===== config.mk =====
export PLATFORM = ihp-sg13g2
export DESIGN_NAME = cam_insert_ctrl
export DESIGN_NICKNAME = d
export VERILOG_FILES = /design/src/rtl/cam_pkg.sv /design/src/rtl/cam_free_enc.sv /design/src/rtl/cam_insert_ctrl.sv
export SDC_FILE = /design/constraint.sdc
export NUM_CORES = 1
export LEC_CHECK = 0
export CORE_MARGIN = 24
export CORE_UTILIZATION = 45
export DETAILED_ROUTE_END_ITERATION = 10
export DONT_BUFFER_PORTS = 1
export PLACE_DENSITY = 0.65
export SYNTH_ARGS = -nofsm -noshare
export SYNTH_HDL_FRONTEND = slang
export SYNTH_SLANG_ARGS = --single-unit

===== constraint.sdc =====
create_clock -name clk -period 7.8 [get_ports clk]
set_input_delay 2.34 -clock clk [delete_from_list [all_inputs] [get_ports clk]]
set_output_delay 2.34 -clock clk [all_outputs]
set_load 0.02 [all_outputs]

===== src/rtl/cam_pkg.sv =====
// Shared encodings for the CAM insert/delete controller: request ops, response status, FSM states.
package cam_pkg;

    typedef enum logic {
        OP_INSERT = 1'b0,
        OP_DELETE = 1'b1
    } op_e;

    typedef enum logic [1:0] {
        ST_OK       = 2'd0,
        ST_FULL     = 2'd1,
        ST_DUP      = 2'd2,
        ST_NOTFOUND = 2'd3
    } status_e;

    typedef enum logic [2:0] {
        IDLE   = 3'd0,
        LOOKUP = 3'd1,
        WRITE  = 3'd2,
        WAIT   = 3'd3,
        RESP   = 3'd4
    } state_e;

    function automatic int mask_width(input int data_w, input int slice_w);
        return (data_w + slice_w - 1) / slice_w;
    endfunction

endpackage


===== src/rtl/cam_free_enc.sv =====
// Lowest-index free entry finder over the occupancy bitmap.
// Latency: combinational. Backpressure: none.
// none_free flags a fully occupied bitmap; addr is 0 in that case.
module cam_free_enc #(
    parameter int ADDR_WIDTH = 5
) (
    input  logic [(1<<ADDR_WIDTH)-1:0] bitmap,
    output logic [ADDR_WIDTH-1:0]      addr,
    output logic                       none_free
);

    localparam int ENTRIES = 1 << ADDR_WIDTH;

    // Scan downward so the last hit written is the lowest free index.
    always_comb begin
        addr      = '0;
        none_free = 1'b1;
        for (int i = ENTRIES - 1; i >= 0; i--) begin
            if (!bitmap[i]) begin
                addr      = ADDR_WIDTH'(i);
                none_free = 1'b0;
            end
        end
    end

endmodule


===== src/rtl/cam_insert_ctrl.sv =====
// Insert/delete sequencer for a CAM: lookup, write at lowest free slot or matched slot, respond.
// Latency: MATCH_LATENCY+1 lookup cycles, then 1 write + busy-bounded wait on writes, then 1 response cycle.
// Backpressure: one request in flight; req_ready is high only in IDLE, CAM busy stalls the response.
module cam_insert_ctrl
    import cam_pkg::*;
#(
    parameter int DATA_WIDTH    = 64,
    parameter int ADDR_WIDTH    = 5,
    parameter int SLICE_WIDTH   = 4,
    parameter int MATCH_LATENCY = 1
) (
    input  logic                                           clk,
    input  logic                                           rst,
    input  logic                                           req_valid,
    output logic                                           req_ready,
    input  logic                                           req_op,
    input  logic [DATA_WIDTH-1:0]                          req_data,
    input  logic [(DATA_WIDTH+SLICE_WIDTH-1)/SLICE_WIDTH-1:0] req_mask,
    output logic                                           rsp_valid,
    output logic [1:0]                                     rsp_status,
    output logic [ADDR_WIDTH-1:0]                          rsp_addr,
    output logic [ADDR_WIDTH-1:0]                          cam_write_addr,
    output logic [DATA_WIDTH-1:0]                          cam_write_data,
    output logic [(DATA_WIDTH+SLICE_WIDTH-1)/SLICE_WIDTH-1:0] cam_select_mask,
    output logic                                           cam_write_delete,
    output logic                                           cam_write_enable,
    input  logic                                           cam_write_busy,
    output logic [DATA_WIDTH-1:0]                          cam_compare_data,
    input  logic                                           cam_match,
    input  logic [ADDR_WIDTH-1:0]                          cam_match_addr,
    output logic [ADDR_WIDTH:0]                            used_count,
    output logic                                           full,
    output logic                                           empty
);

    localparam int         MW       = mask_width(DATA_WIDTH, SLICE_WIDTH);
    localparam int         ENTRIES  = 1 << ADDR_WIDTH;
    localparam logic [2:0] LAT_LAST = 3'(MATCH_LATENCY);

    state_e                  state, state_nxt;
    logic [2:0]              lat_cnt;
    op_e                     op_q;
    logic [MW-1:0]           mask_q;
    logic [ENTRIES-1:0]      bitmap;
    logic                    wait_first;
    status_e                 rsp_status_q;

    logic                    lookup_done;
    logic                    dec_write;
    status_e                 dec_status;
    logic [ADDR_WIDTH-1:0]   dec_addr;
    logic [ADDR_WIDTH-1:0]   free_addr;
    logic                    none_free;

    cam_free_enc #(
        .ADDR_WIDTH (ADDR_WIDTH)
    ) u_free_enc (
        .bitmap    (bitmap),
        .addr      (free_addr),
        .none_free (none_free)
    );

    assign full       = (used_count == (ADDR_WIDTH+1)'(ENTRIES));
    assign empty      = (used_count == '0);
    assign req_ready  = (state == IDLE);
    assign rsp_valid  = (state == RESP);
    assign rsp_status = rsp_status_q;

    assign lookup_done = (state == LOOKUP) && (lat_cnt == LAT_LAST);

    // Decision on the sampled match result; only meaningful when lookup_done.
    always_comb begin
        dec_write  = 1'b0;
        dec_status = ST_OK;
        dec_addr   = '0;
        if (op_q == OP_INSERT) begin
            if (cam_match) begin
                dec_status = ST_DUP;
                dec_addr   = cam_match_addr;
            end else if (full || none_free) begin
                dec_status = ST_FULL;
            end else begin
                dec_write = 1'b1;
                dec_addr  = free_addr;
            end
        end else begin
            if (!cam_match) begin
                dec_status = ST_NOTFOUND;
            end else begin
                dec_write = 1'b1;
                dec_addr  = cam_match_addr;
            end
        end
    end

    always_ff @(posedge clk or posedge rst) begin
        if (rst) begin
            state <= IDLE;
        end else begin
            state <= state_nxt;
        end
    end

    always_comb begin
        state_nxt = state;
        case (state)
            IDLE:    if (req_valid) state_nxt = LOOKUP;
            LOOKUP:  if (lookup_done) state_nxt = dec_write ? WRITE : RESP;
            WRITE:   state_nxt = WAIT;
            WAIT:    if (!wait_first && !cam_write_busy) state_nxt = RESP;
            RESP:    state_nxt = IDLE;
            default: state_nxt = IDLE;
        endcase
    end

    always_ff @(posedge clk or posedge rst) begin
        if (rst) begin
            lat_cnt          <= '0;
            op_q             <= OP_INSERT;
            mask_q           <= '0;
            bitmap           <= '0;
            used_count       <= '0;
            wait_first       <= 1'b0;
            rsp_status_q     <= ST_OK;
            rsp_addr         <= '0;
            cam_write_addr   <= '0;
            cam_write_data   <= '0;
            cam_select_mask  <= '0;
            cam_write_delete <= 1'b0;
            cam_write_enable <= 1'b0;
            cam_compare_data <= '0;
        end else begin
            cam_write_enable <= 1'b0;
            case (state)
                IDLE: begin
                    if (req_valid) begin
                        op_q             <= op_e'(req_op);
                        mask_q           <= req_mask;
                        cam_compare_data <= req_data;
                        lat_cnt          <= '0;
                    end
                end
                LOOKUP: begin
                    lat_cnt <= lat_cnt + 3'd1;
                    if (lookup_done) begin
                        rsp_status_q <= dec_status;
                        rsp_addr     <= dec_addr;
                        if (dec_write) begin
                            cam_write_addr   <= dec_addr;
                            cam_write_data   <= cam_compare_data;
                            cam_select_mask  <= mask_q;
                            cam_write_delete <= (op_q == OP_DELETE);
                            cam_write_enable <= 1'b1;
                        end
                    end
                end
                WRITE: begin
                    wait_first <= 1'b1;
                    if (cam_write_delete) begin
                        bitmap[cam_write_addr] <= 1'b0;
                        if (!empty) used_count <= used_count - 1'b1;
                    end else begin
                        bitmap[cam_write_addr] <= 1'b1;
                        if (!full) used_count <= used_count + 1'b1;
                    end
                end
                WAIT: begin
                    wait_first <= 1'b0;
                end
                default: ;
            endcase
        end
    end

endmodule


==> results of run 1 <==
-- worst paths after layout --
check | start | to | cells after the start
max | cam_match | cam_write_data[56]$_DFFE_PP0P_ | 9
min | mask_q[2]$_DFFE_PP0P_ | cam_select_mask[2]$_DFFE_PP0P_ | 1
max reg2reg | used_count[2]$_DFFE_PP0P_ | cam_write_data[56]$_DFFE_PP0P_ | 10
min reg2reg | mask_q[2]$_DFFE_PP0P_ | cam_select_mask[2]$_DFFE_PP0P_ | 1
max in group asynchronous | rst | lat_cnt[1]$_DFFE_PP0P_ | 6
min in group asynchronous | rst | mask_q[4]$_DFFE_PP0P_ | 1
-- cell usage in the layout, fill, tap and decap left out, types with 4 or more instances in the layout --
master,count
nor3_1,15
a22oi_1,6
nand2_1,45
nand2b_1,10
nor4_1,4
buf_16,28
a21oi_1,16
nand3_1,11
mux2_1,195
buf_1,68
o21ai_1,25
nand4_1,9
dfrbpq_1,220
nor2_1,27
and3_1,4
xnor2_1,6
nor2b_1,6
a21o_1,8
and2_1,8
buf_8,5
inv_1,17
-- sequential cells by signal, indices dropped and copies added (netlist names) --
name,flops
cam_compare_data,64
cam_write_data,64
bitmap,32
cam_select_mask,16
mask_q,16
used_count,6
cam_write_addr,5
rsp_addr,5
lat_cnt,3
state,3
rsp_status,2
cam_write_delete,1
cam_write_enable,1
op_q,1
wait_first,1
-- power groups by stage --
stage	sequential, W	clock [W]	combinational [W]
final	0.00278	0.000868	0.000605
after global routing	0.00284	0.000917	0.000659
after CTS	0.00280	0.000881	0.000607
after detailed placement	0.00281	0	0.000609
after global placement	0.00280	0	0.000587
after floorplan	0.00263	0	0.000567
-- per-stage QoR --
| step | hold WS [ps] | worst slack, ps | total power (W) | std cells |
|---|---|---|---|---|
| detailed placement | 290.4 | 3622 | 0.003416 | 720 |
| global route | 328.0 | 3823 | 0.004416 | 754 |
| finish | 313.3 | 3928 | 0.004250 | 754 |
| global placement | 297.1 | 3705 | 0.003390 | 720 |
| floorplan | 270.4 | 1528 | 0.003201 | 686 |
| CTS | 312.1 | 3941 | 0.004287 | 754 |
-- metal layers --
| metal | up-vias | wire [um] |
|---|---|---|
| Metal1 | 2741 | - |
| Metal2 | 2621 | 17640 |
| Metal3 | 73 | 15870 |
| Metal4 | 0 | 447 |
| Metal5 | - | 0 |
-- cell families (layout without fill, tap and decap cells) --
kind of cell	count (synthesis)	in the layout	share of synthesized area, %
simple gates	151	151	7.880
flops	220	220	63.17
compound gates	59	59	3.497
mux	195	195	20.74
buf+inv	52	120	3.956
xor+xnor	9	9	0.7656
-- layout make-up --
cell class                      instances  area (um2)  area share, %
Clock buffer                           33        1388          7.550
Clock inverter                          1       10.89        0.05922
Inverter                               18       103.4         0.5626
Multi-Input combinational cell        414        5610          30.52
Sequential cell                       220       10780          58.63
Timing Repair Buffer                   68       493.5          2.685
==> results.md, run 1 <==
* Setup crit end kind: flop
* Metal2 Track Usage GR at 17.83%
* Routing usage on Metal4 at 0%
* WL per Instance at 45.03 um
* Unrepaired setup endpoints after global routing: false
* Share of layout cells above drive strength 1 at 5.172%
* Worst-skew pair later-pin latency at 300 ps
* Post-DP Area at 16980 um2
* Clock buffer depth at 3
* Vias in the first global route at 5669
* Number of port buffers at 0
* Leak at 1284 nW
* Period minus WS final at 3872 ps
* HPWL after DPL at 27780 um
* Yosys cell types at 32
* Hold Crit Class: flop to flop
* Worst Path Required at 7970 ps
* Syn_nets at 777
* Pin count of the biggest net entering global routing at 15
* Final instance area at 18380 um2
* Area Overhead vs Synth at 7.741%
* Worst path arrival time at 4040 ps
* Critical path type: primary input to flop
* Sw Share at 25.76%
* Post-synth top cells: dfrbpq_1, mux2_1, nand2_1, nor2_1, o21ai_1
* FP Rows at 50
* First-pass GRT wire length at 48540 um
* Clk pwr share at 20.4%
* Max Cap Viol at 0
* Setup slack, reg-to-reg at 4820 ps
* Logic pwr share at 14.2%
* Max Clock Skew at 9.828 ps
* Tap Count at 0
* Psw at 0.001095 W
* Fin crit share at 49.64%
* Cell repeated most along the worst path: buf_1
* CTS tree: built
* # IOs at 259
* Routed Antenna Nets at 0
* Sequential fraction of the synthesis area at 63.17%
* Max-fanout violation count at 0
* WL final at 33950 um
* Detailed-route via count at 5435
* Crit path cell chain: nand2_1 -> nor2_1 -> a21oi_2 -> buf_1 -> buf_1 -> buf_1 -> buf_1 -> buf_1 -> mux2_1
* Setup TNS at 0 ps
* Postcts setup bufs at 0
* Pins Over Slew Limit at 0
* Initial DRC Count at 334
* CP startpoint kind: primary input
* Top_reg_cell synth: dfrbpq_1
* Synth top area cells: dfrbpq_1, mux2_1, buf_16, nand2_1, o21ai_1
* Grt peak-use layer: Metal2
* Fillers at 1909
* Metal3 Use GR at 12.36%
* Initial antenna violation count at 0
* CTS Hold Bufs at 0
* RD Place Congestion at 0.5869
* GR Overflow Total at 0
* Hold Violations, Final at 0
* Warnings, synthesis at 1
* Chip height at 242.7 um
* Final core utilization at 50.03%
* # diodes at 0
* Die W at 242.7 um
* Clk root buf: buf_8
* Routed vias/inst at 7.208
* Crit-path leading delay family: buffers and inverters
* Area leader, netlist: dfrbpq_1
* Resized cells post-CTS at 0
* 1st-pass router iterations at 4
* Fmax achieved at 0.2583 GHz
* Power Density at 231.2 nW/um2
* Worst-path clk slew at 30 ps
* Register bit total from synthesis at 220
* Clock Sinks at 220
* Yosys top cell area share at 63.17%
* Final setup fails at 0
* Most frequent cell after synthesis: dfrbpq_1
* Synthesized area at 17060 um2
* Avg Cell Area, Syn at 24.87 um2
* GRT Util Overall at 7.415%
* Drt drc at 0
* Worst rel slew slack at 68.58%
* Flop pwr share at 65.3%
* Worst-margin pin slew at 787.9 ps
* CTS Buf Count at 33
* Die area at 58910 um2
* Critical path's slowest cell: buf_1
* Core ar. at 36740 um2
* Buf/Inv on CP at 5
* Final net count at 846
* H-tree levels at 2
* Int Pwr at 0.003154 W
* VDD IR-drop max at 3.917 mV
* Crit Path Max Fanout at 14
* Critical Path Max Stage Delay at 280 ps
* Post-Syn Instances at 686
* Status: complete, no violations
* Initial Util at 46.44%
(Power assumes the default switching activity.)
==> run 2: changes to the inputs <==
--- a/config.mk
+++ b/config.mk
@@ -9,7 +9,7 @@
 export CORE_UTILIZATION = 45
 export DETAILED_ROUTE_END_ITERATION = 10
 export DONT_BUFFER_PORTS = 1
-export PLACE_DENSITY = 0.65
+export PLACE_DENSITY = 0.67
 export SYNTH_ARGS = -nofsm -noshare
 export SYNTH_HDL_FRONTEND = slang
 export SYNTH_SLANG_ARGS = --single-unit
==> constraint.sdc (replaced) <==
create_clock -name clk -period 3.3 [get_ports clk]
set_input_delay 0.99 -clock clk [delete_from_list [all_inputs] [get_ports clk]]
set_output_delay 0.99 -clock clk [all_outputs]
set_load 0.02 [all_outputs]
==> run 2 against run 1 <==
Net effect:
- via count is 1.5% higher
- clock power is 140% higher
- largest power group unchanged
- cell count is 0.66% higher
- setup slack worse by 3000 ps
- register-to-register slack worse by 3600 ps
==> results.md, run 2 (synthesized netlist as in run 1, its figures left out) <==
* Worst setup margin at 956.8 ps
* H-tree levels at 2
* Worst-path clk slew at 30 ps
* Fmax achieved at 0.4268 GHz
* Power Density at 545.0 nW/um2
* HPWL after DPL at 27610 um
* Max Cap Viol at 0
* Share of layout cells above drive strength 1 at 6.192%
* Critical path type: flop to output port
* Fillers at 1896
* CTS Hold Bufs at 0
* WL per Instance at 44.56 um
* Fin crit share at 71.01%
* FP Rows at 50
* 1st-pass router iterations at 4
* Routed Antenna Nets at 0
* Most frequent cells in the layout: dfrbpq_1, mux2_1, buf_1
* Initial antenna violation count at 0
* Worst path arrival time at 1350 ps
* Largest regs: cam_compare_data (64), cam_write_data (64), bitmap (32)
* Max Clock Skew at 10.25 ps
* RD Place Congestion at 0.6009
* Initial DRC Count at 258
* Clock buffer depth at 3
* First-pass GRT wire length at 49280 um
* Worst Path Required at 2310 ps
* Worst-margin pin slew at 457.5 ps
* Pre-CTS worst setup slack at 1020 ps
* Die W at 242.7 um
* Die area at 58910 um2
* Status: complete, no violations
* Period minus WS final at 2343 ps
* Detailed-route via count at 5517
* CTS tree: built
* Dpl cells at 725
* Post-DP Area at 17040 um2
* Unrepaired setup endpoints after global routing: false
* Leak at 1286 nW
* Final instance area at 18430 um2
* CP startpoint kind: flop
* WL final at 33820 um
* Number of port buffers at 0
* Vias in the first global route at 5846
* Routed vias/inst at 7.269
* Chip height at 242.7 um
* GR Overflow Total at 0
* Initial Util at 46.44%
* Final net count at 851
* Tap Count at 0
* Postcts setup bufs at 0
* Clock Sinks at 220
* Pins Over Slew Limit at 0
* Worst rel slew slack at 81.76%
* Drt drc at 0
* Commonest non-fill, non-tap cell in the layout: dfrbpq_1
* Setup crit end kind: output port
* Clk root buf: buf_8
* Resized cells post-CTS at 0
* Core ar. at 36740 um2
* Hold Violations, Final at 0
* Setup TNS at 0 ps
* # diodes at 0
* Max-fanout violation count at 0
* Hold Crit Class: flop to flop
* Crit Path Max Fanout at 6
* Worst-skew pair later-pin latency at 300 ps
* Final cell count without fillers at 759
* Pin count of the biggest net entering global routing at 15
* CTS Buf Count at 33
* VDD IR-drop max at 7.511 mV
* # IOs at 259
* GRT Util Overall at 7.472%
* Final setup fails at 0
* Area Overhead vs Synth at 8.039%
[run 2: cell types whose count changed in the layout (fill, tap and decap cells not counted)]
cell | before | now
buf_2 | 0 | 7
buf_1 | 68 | 66
inv_1 | 17 | 16
inv_2 | 0 | 1
[run 2: area by class of cell]
| class | instances | area (um2) | share of cell area, % |
|---|---|---|---|
| sequential | 220 | 10780 | 58.46 |
| multi-input combinational | 414 | 5610 | 30.43 |
| clock buffer | 33 | 1388 | 7.530 |
| timing repair buffer | 73 | 542.5 | 2.943 |
| inverter | 18 | 105.2 | 0.5709 |
| clock inverter | 1 | 10.89 | 0.05906 |
[run 2: path summary, 6_finish.rpt]
| path | from | endpoint | slack (ps) | cells after the start |
|---|---|---|---|---|
| worst max-delay path | used_count[2]$_DFFE_PP0P_ | empty | 960 | 3 |
| worst min-delay path | bitmap[0]$_DFFE_PP0P_ | bitmap[0]$_DFFE_PP0P_ | 310 | 2 |
| worst max register to register | bitmap[23]$_DFFE_PP0P_ | cam_select_mask[0]$_DFFE_PP0P_ | 1190 | 8 |
| worst min register to register | bitmap[0]$_DFFE_PP0P_ | bitmap[0]$_DFFE_PP0P_ | 310 | 2 |
| max in group asynchronous | rst | cam_compare_data[13]$_DFFE_PP0P_ | 1500 | 5 |
| min in group asynchronous | rst | cam_write_data[6]$_DFFE_PP0P_ | 900 | 1 |
[run 2: metrics by stage]
stage	power [W]	util, %	hold WS, ps
3_3_place_gp	0.007992	46.37	298.2
3_5_place_dp	0.008069	46.37	298.1
5_1_grt	0.01047	50.17	328.4
4_1_cts	0.01014	50.17	307.5
2_1_floorplan	0.007533	-	270.4
6_report	0.01005	50.17	307.1
[run 2: power by group]
part,internal [W],total [W],switching (W)
Clock,0.00134,0.00206,0.000718
Combinational,0.000877,0.00143,0.000557
Sequential,0.00524,0.00655,0.00131
[run 2: layer usage]
layer	wire [um]	GRT usage, %	up-vias	share of wire [%]
Metal1	-	-	2751	-
Metal5	2	0	-	0.0059
Metal4	618	0.1038	2	1.8
Metal2	17570	17.93	2667	52
Metal3	15620	12.40	97	46
[run 2: worst max-delay path: stages (launching register included)]
cell and delay, ps:
dfrbpq_1 270, or2_1 170, nor4_1 300, nor2b_1 310
==> run 3: changes to the inputs <==
--- a/config.mk
+++ b/config.mk
@@ -5,11 +5,12 @@
 export SDC_FILE = /design/constraint.sdc
 export NUM_CORES = 1
 export LEC_CHECK = 0
+export ABC_AREA = 1
 export CORE_MARGIN = 24
 export CORE_UTILIZATION = 45
 export DETAILED_ROUTE_END_ITERATION = 10
 export DONT_BUFFER_PORTS = 1
-export PLACE_DENSITY = 0.67
+export PLACE_DENSITY = 0.65
 export SYNTH_ARGS = -nofsm -noshare
 export SYNTH_HDL_FRONTEND = slang
 export SYNTH_SLANG_ARGS = --single-unit
==> constraint.sdc (replaced) <==
create_clock -name clk -period 2.3 [get_ports clk]
set_input_delay 0.69 -clock clk [delete_from_list [all_inputs] [get_ports clk]]
set_output_delay 0.69 -clock clk [all_outputs]
set_load 0.02 [all_outputs]
==> run 3 against run 2 <==
Net effect:
- first-iteration DRC count up 18%
- sequential share of layout area fell by 1.4 points
- setup slack worse by 620 ps
- critical endpoint unchanged
- largest power group unchanged
==> results.md, run 3 <==
* Period minus WS final at 1958 ps
* Setup crit end kind: output port
* Routed Antenna Nets at 0
* Worst-path clk slew at 30 ps
* Tap Count at 0
* Power Density at 757.3 nW/um2
* # diodes at 0
* First-pass GRT wire length at 51710 um
* Synth top area cells: dfrbpq_1, nand2_1, o21ai_1, mux2_1, a21oi_1
* Detailed-route via count at 6394
* Die W at 242.5 um
* Worst-skew pair later-pin latency at 300 ps
* Synthesized area at 17020 um2
* Psw at 0.004002 W
* Most frequent cells in the layout: dfrbpq_1, nand2_1, o21ai_1
* Commonest non-fill, non-tap cell in the layout: dfrbpq_1
* Register bit total from synthesis at 220
* Metal4 Wirelength at 221 um
* CTS Hold Bufs at 0
* GRT Util Overall at 7.834%
* Max Clock Skew at 9.328 ps
* Largest regs: cam_compare_data (64), cam_write_data (64), bitmap (32)
* Sw Share at 27.97%
* Number of port buffers at 0
* CTS Buf Count at 33
* Status: complete, no violations
* Logic pwr share at 14.9%
* Die area at 58790 um2
* Fillers at 1974
* VDD IR-drop max at 11.42 mV
* Hold Violations, Final at 0
* Top_reg_cell synth: dfrbpq_1
* Int Pwr at 0.01031 W
* Max-fanout violation count at 0
* Drt drc at 0
* Post-synth top cells: dfrbpq_1, nand2_1, o21ai_1, nor2_1, inv_1
* Routed vias/inst at 6.256
* Syn_nets at 1013
* Worst-margin pin slew at 540.8 ps
* Worst Path Required at 1610 ps
* Dpl cells at 988
* Initial antenna violation count at 0
* # IOs at 259
* FP Rows at 50
* Setup TNS at 0 ps
* Share of layout cells above drive strength 1 at 8.513%
* Pins Over Slew Limit at 0
* Pin count of the biggest net entering global routing at 10
* RD Place Congestion at 0.5935
* Yosys top cell area share at 63.33%
* Max Cap Viol at 0
* Clk root buf: buf_8
* Final cell count without fillers at 1022
* Crit Path Max Fanout at 6
* Flop pwr share at 64.3%
* Core ar. at 36740 um2
* 1st-pass router iterations at 4
* Setup slack, reg-to-reg at 450 ps
* Area Overhead vs Synth at 11.02%
* Area leader, netlist: dfrbpq_1
* Initial Util at 46.32%
* HPWL after DPL at 28960 um
* Sequential fraction of the synthesis area at 63.33%
* Unrepaired setup endpoints after global routing: false
* Fmax achieved at 0.5107 GHz
* CP startpoint kind: flop
* Hold Crit Class: flop to flop
* Postcts setup bufs at 0
* Clock Sinks at 220
* CTS tree: built
* DR WL Metal3 at 17040 um
* Chip height at 242.5 um
* GR Overflow Total at 0
* H-tree levels at 2
* Clk pwr share at 20.8%
* Clock buffer depth at 3
* Yosys cell types at 26
* Resized cells post-CTS at 0
* Most frequent cell after synthesis: dfrbpq_1
* Final setup fails at 0
* Post-Syn Instances at 922
* Leak at 1238 nW
* WL final at 35300 um
* Fin crit share at 85.14%
* Vias in the first global route at 6707
* Worst rel slew slack at 78.43%
* WL per Instance at 34.54 um
* Metal2 wire length at 18030 um
* Initial DRC Count at 305
* Avg Cell Area, Syn at 18.46 um2
* Final net count at 1114
* Critical path type: flop to output port
* Warnings, synthesis at 1
* Worst path arrival time at 1270 ps
[run 3: changes by cell type in the layout (fill, tap and decap cells not counted), sizes merged, moves of 8 or more]
cell / change
a21oi: +58
and2: -8
buf: +38
inv: +69
mux2: -149
nand2: +128
nand2b: -8
nand3: +19
nor2: +59
o21ai: +84
[run 3: logic make-up after synthesis]
kind of cell | synth area share, %
flops | 63.33
compound gates | 10.10
xor+xnor | 1.023
buf+inv | 5.256
simple gates | 15.39
mux | 4.904
[run 3: layout make-up]
cell class | instances | area [um2] | area share (%)
Sequential cell | 220 | 10780 | 57.04
Clock inverter | 1 | 10.89 | 0.05761
Timing Repair Buffer | 111 | 874.5 | 4.628
Multi-Input combinational cell | 570 | 5347 | 28.30
Inverter | 87 | 497.1 | 2.631
Clock buffer | 33 | 1388 | 7.346
[run 3: routing by layer]
| metal | track usage, % | share of wire, % | up-vias |
|---|---|---|---|
| Metal5 | 0 | 0 | - |
| Metal3 | 13.53 | 48 | 31 |
| Metal1 | - | - | 3391 |
| Metal2 | 18.24 | 51 | 2972 |
| Metal4 | 0 | 0.63 | 0 |
[run 3: path summary, 6_finish.rpt]
check	depth (start not counted)	end	from
min in group asynchronous	2	cam_write_data[2]$_DFFE_PP0P_	rst
worst max register to register	10	cam_write_data[57]$_DFFE_PP0P_	used_count[1]$_DFFE_PP0P_
worst min-delay path	2	mask_q[9]$_DFFE_PP0P_	mask_q[9]$_DFFE_PP0P_
worst max-delay path	3	empty	used_count[1]$_DFFE_PP0P_
max in group asynchronous	4	cam_write_data[25]$_DFFE_PP0P_	rst
worst min register to register	2	mask_q[9]$_DFFE_PP0P_	mask_q[9]$_DFFE_PP0P_
[run 3: metrics by stage]
step	area (um2)	power, W	hold slack, ps	utilization [%]	setup slack, ps
2_1_floorplan	17020	0.01043	271.2	-	435.3
3_3_place_gp	17500	0.01137	280.3	47.62	484.7
3_5_place_dp	17500	0.01144	288.3	47.62	431.2
4_1_cts	18900	0.01443	295.5	51.43	319.9
5_1_grt	18900	0.01498	305.4	51.43	217.3
6_report	18900	0.01431	292.2	51.43	341.8
[run 3: critical path, stage by stage, from the launching register on]
cell	delay, ps
dfrbpq_1	270
nor3_1	210
inv_1	60
nor4_1	430
[run 3: power groups by stage]
stage | logic, W | registers, W | clock network (W)
finish | 0.00213 | 0.00920 | 0.00298
detailed placement | 0.00214 | 0.00931 | 0
global placement | 0.00207 | 0.00930 | 0
CTS | 0.00214 | 0.00927 | 0.00301
global route | 0.00244 | 0.00940 | 0.00314
floorplan | 0.00169 | 0.00873 | 0
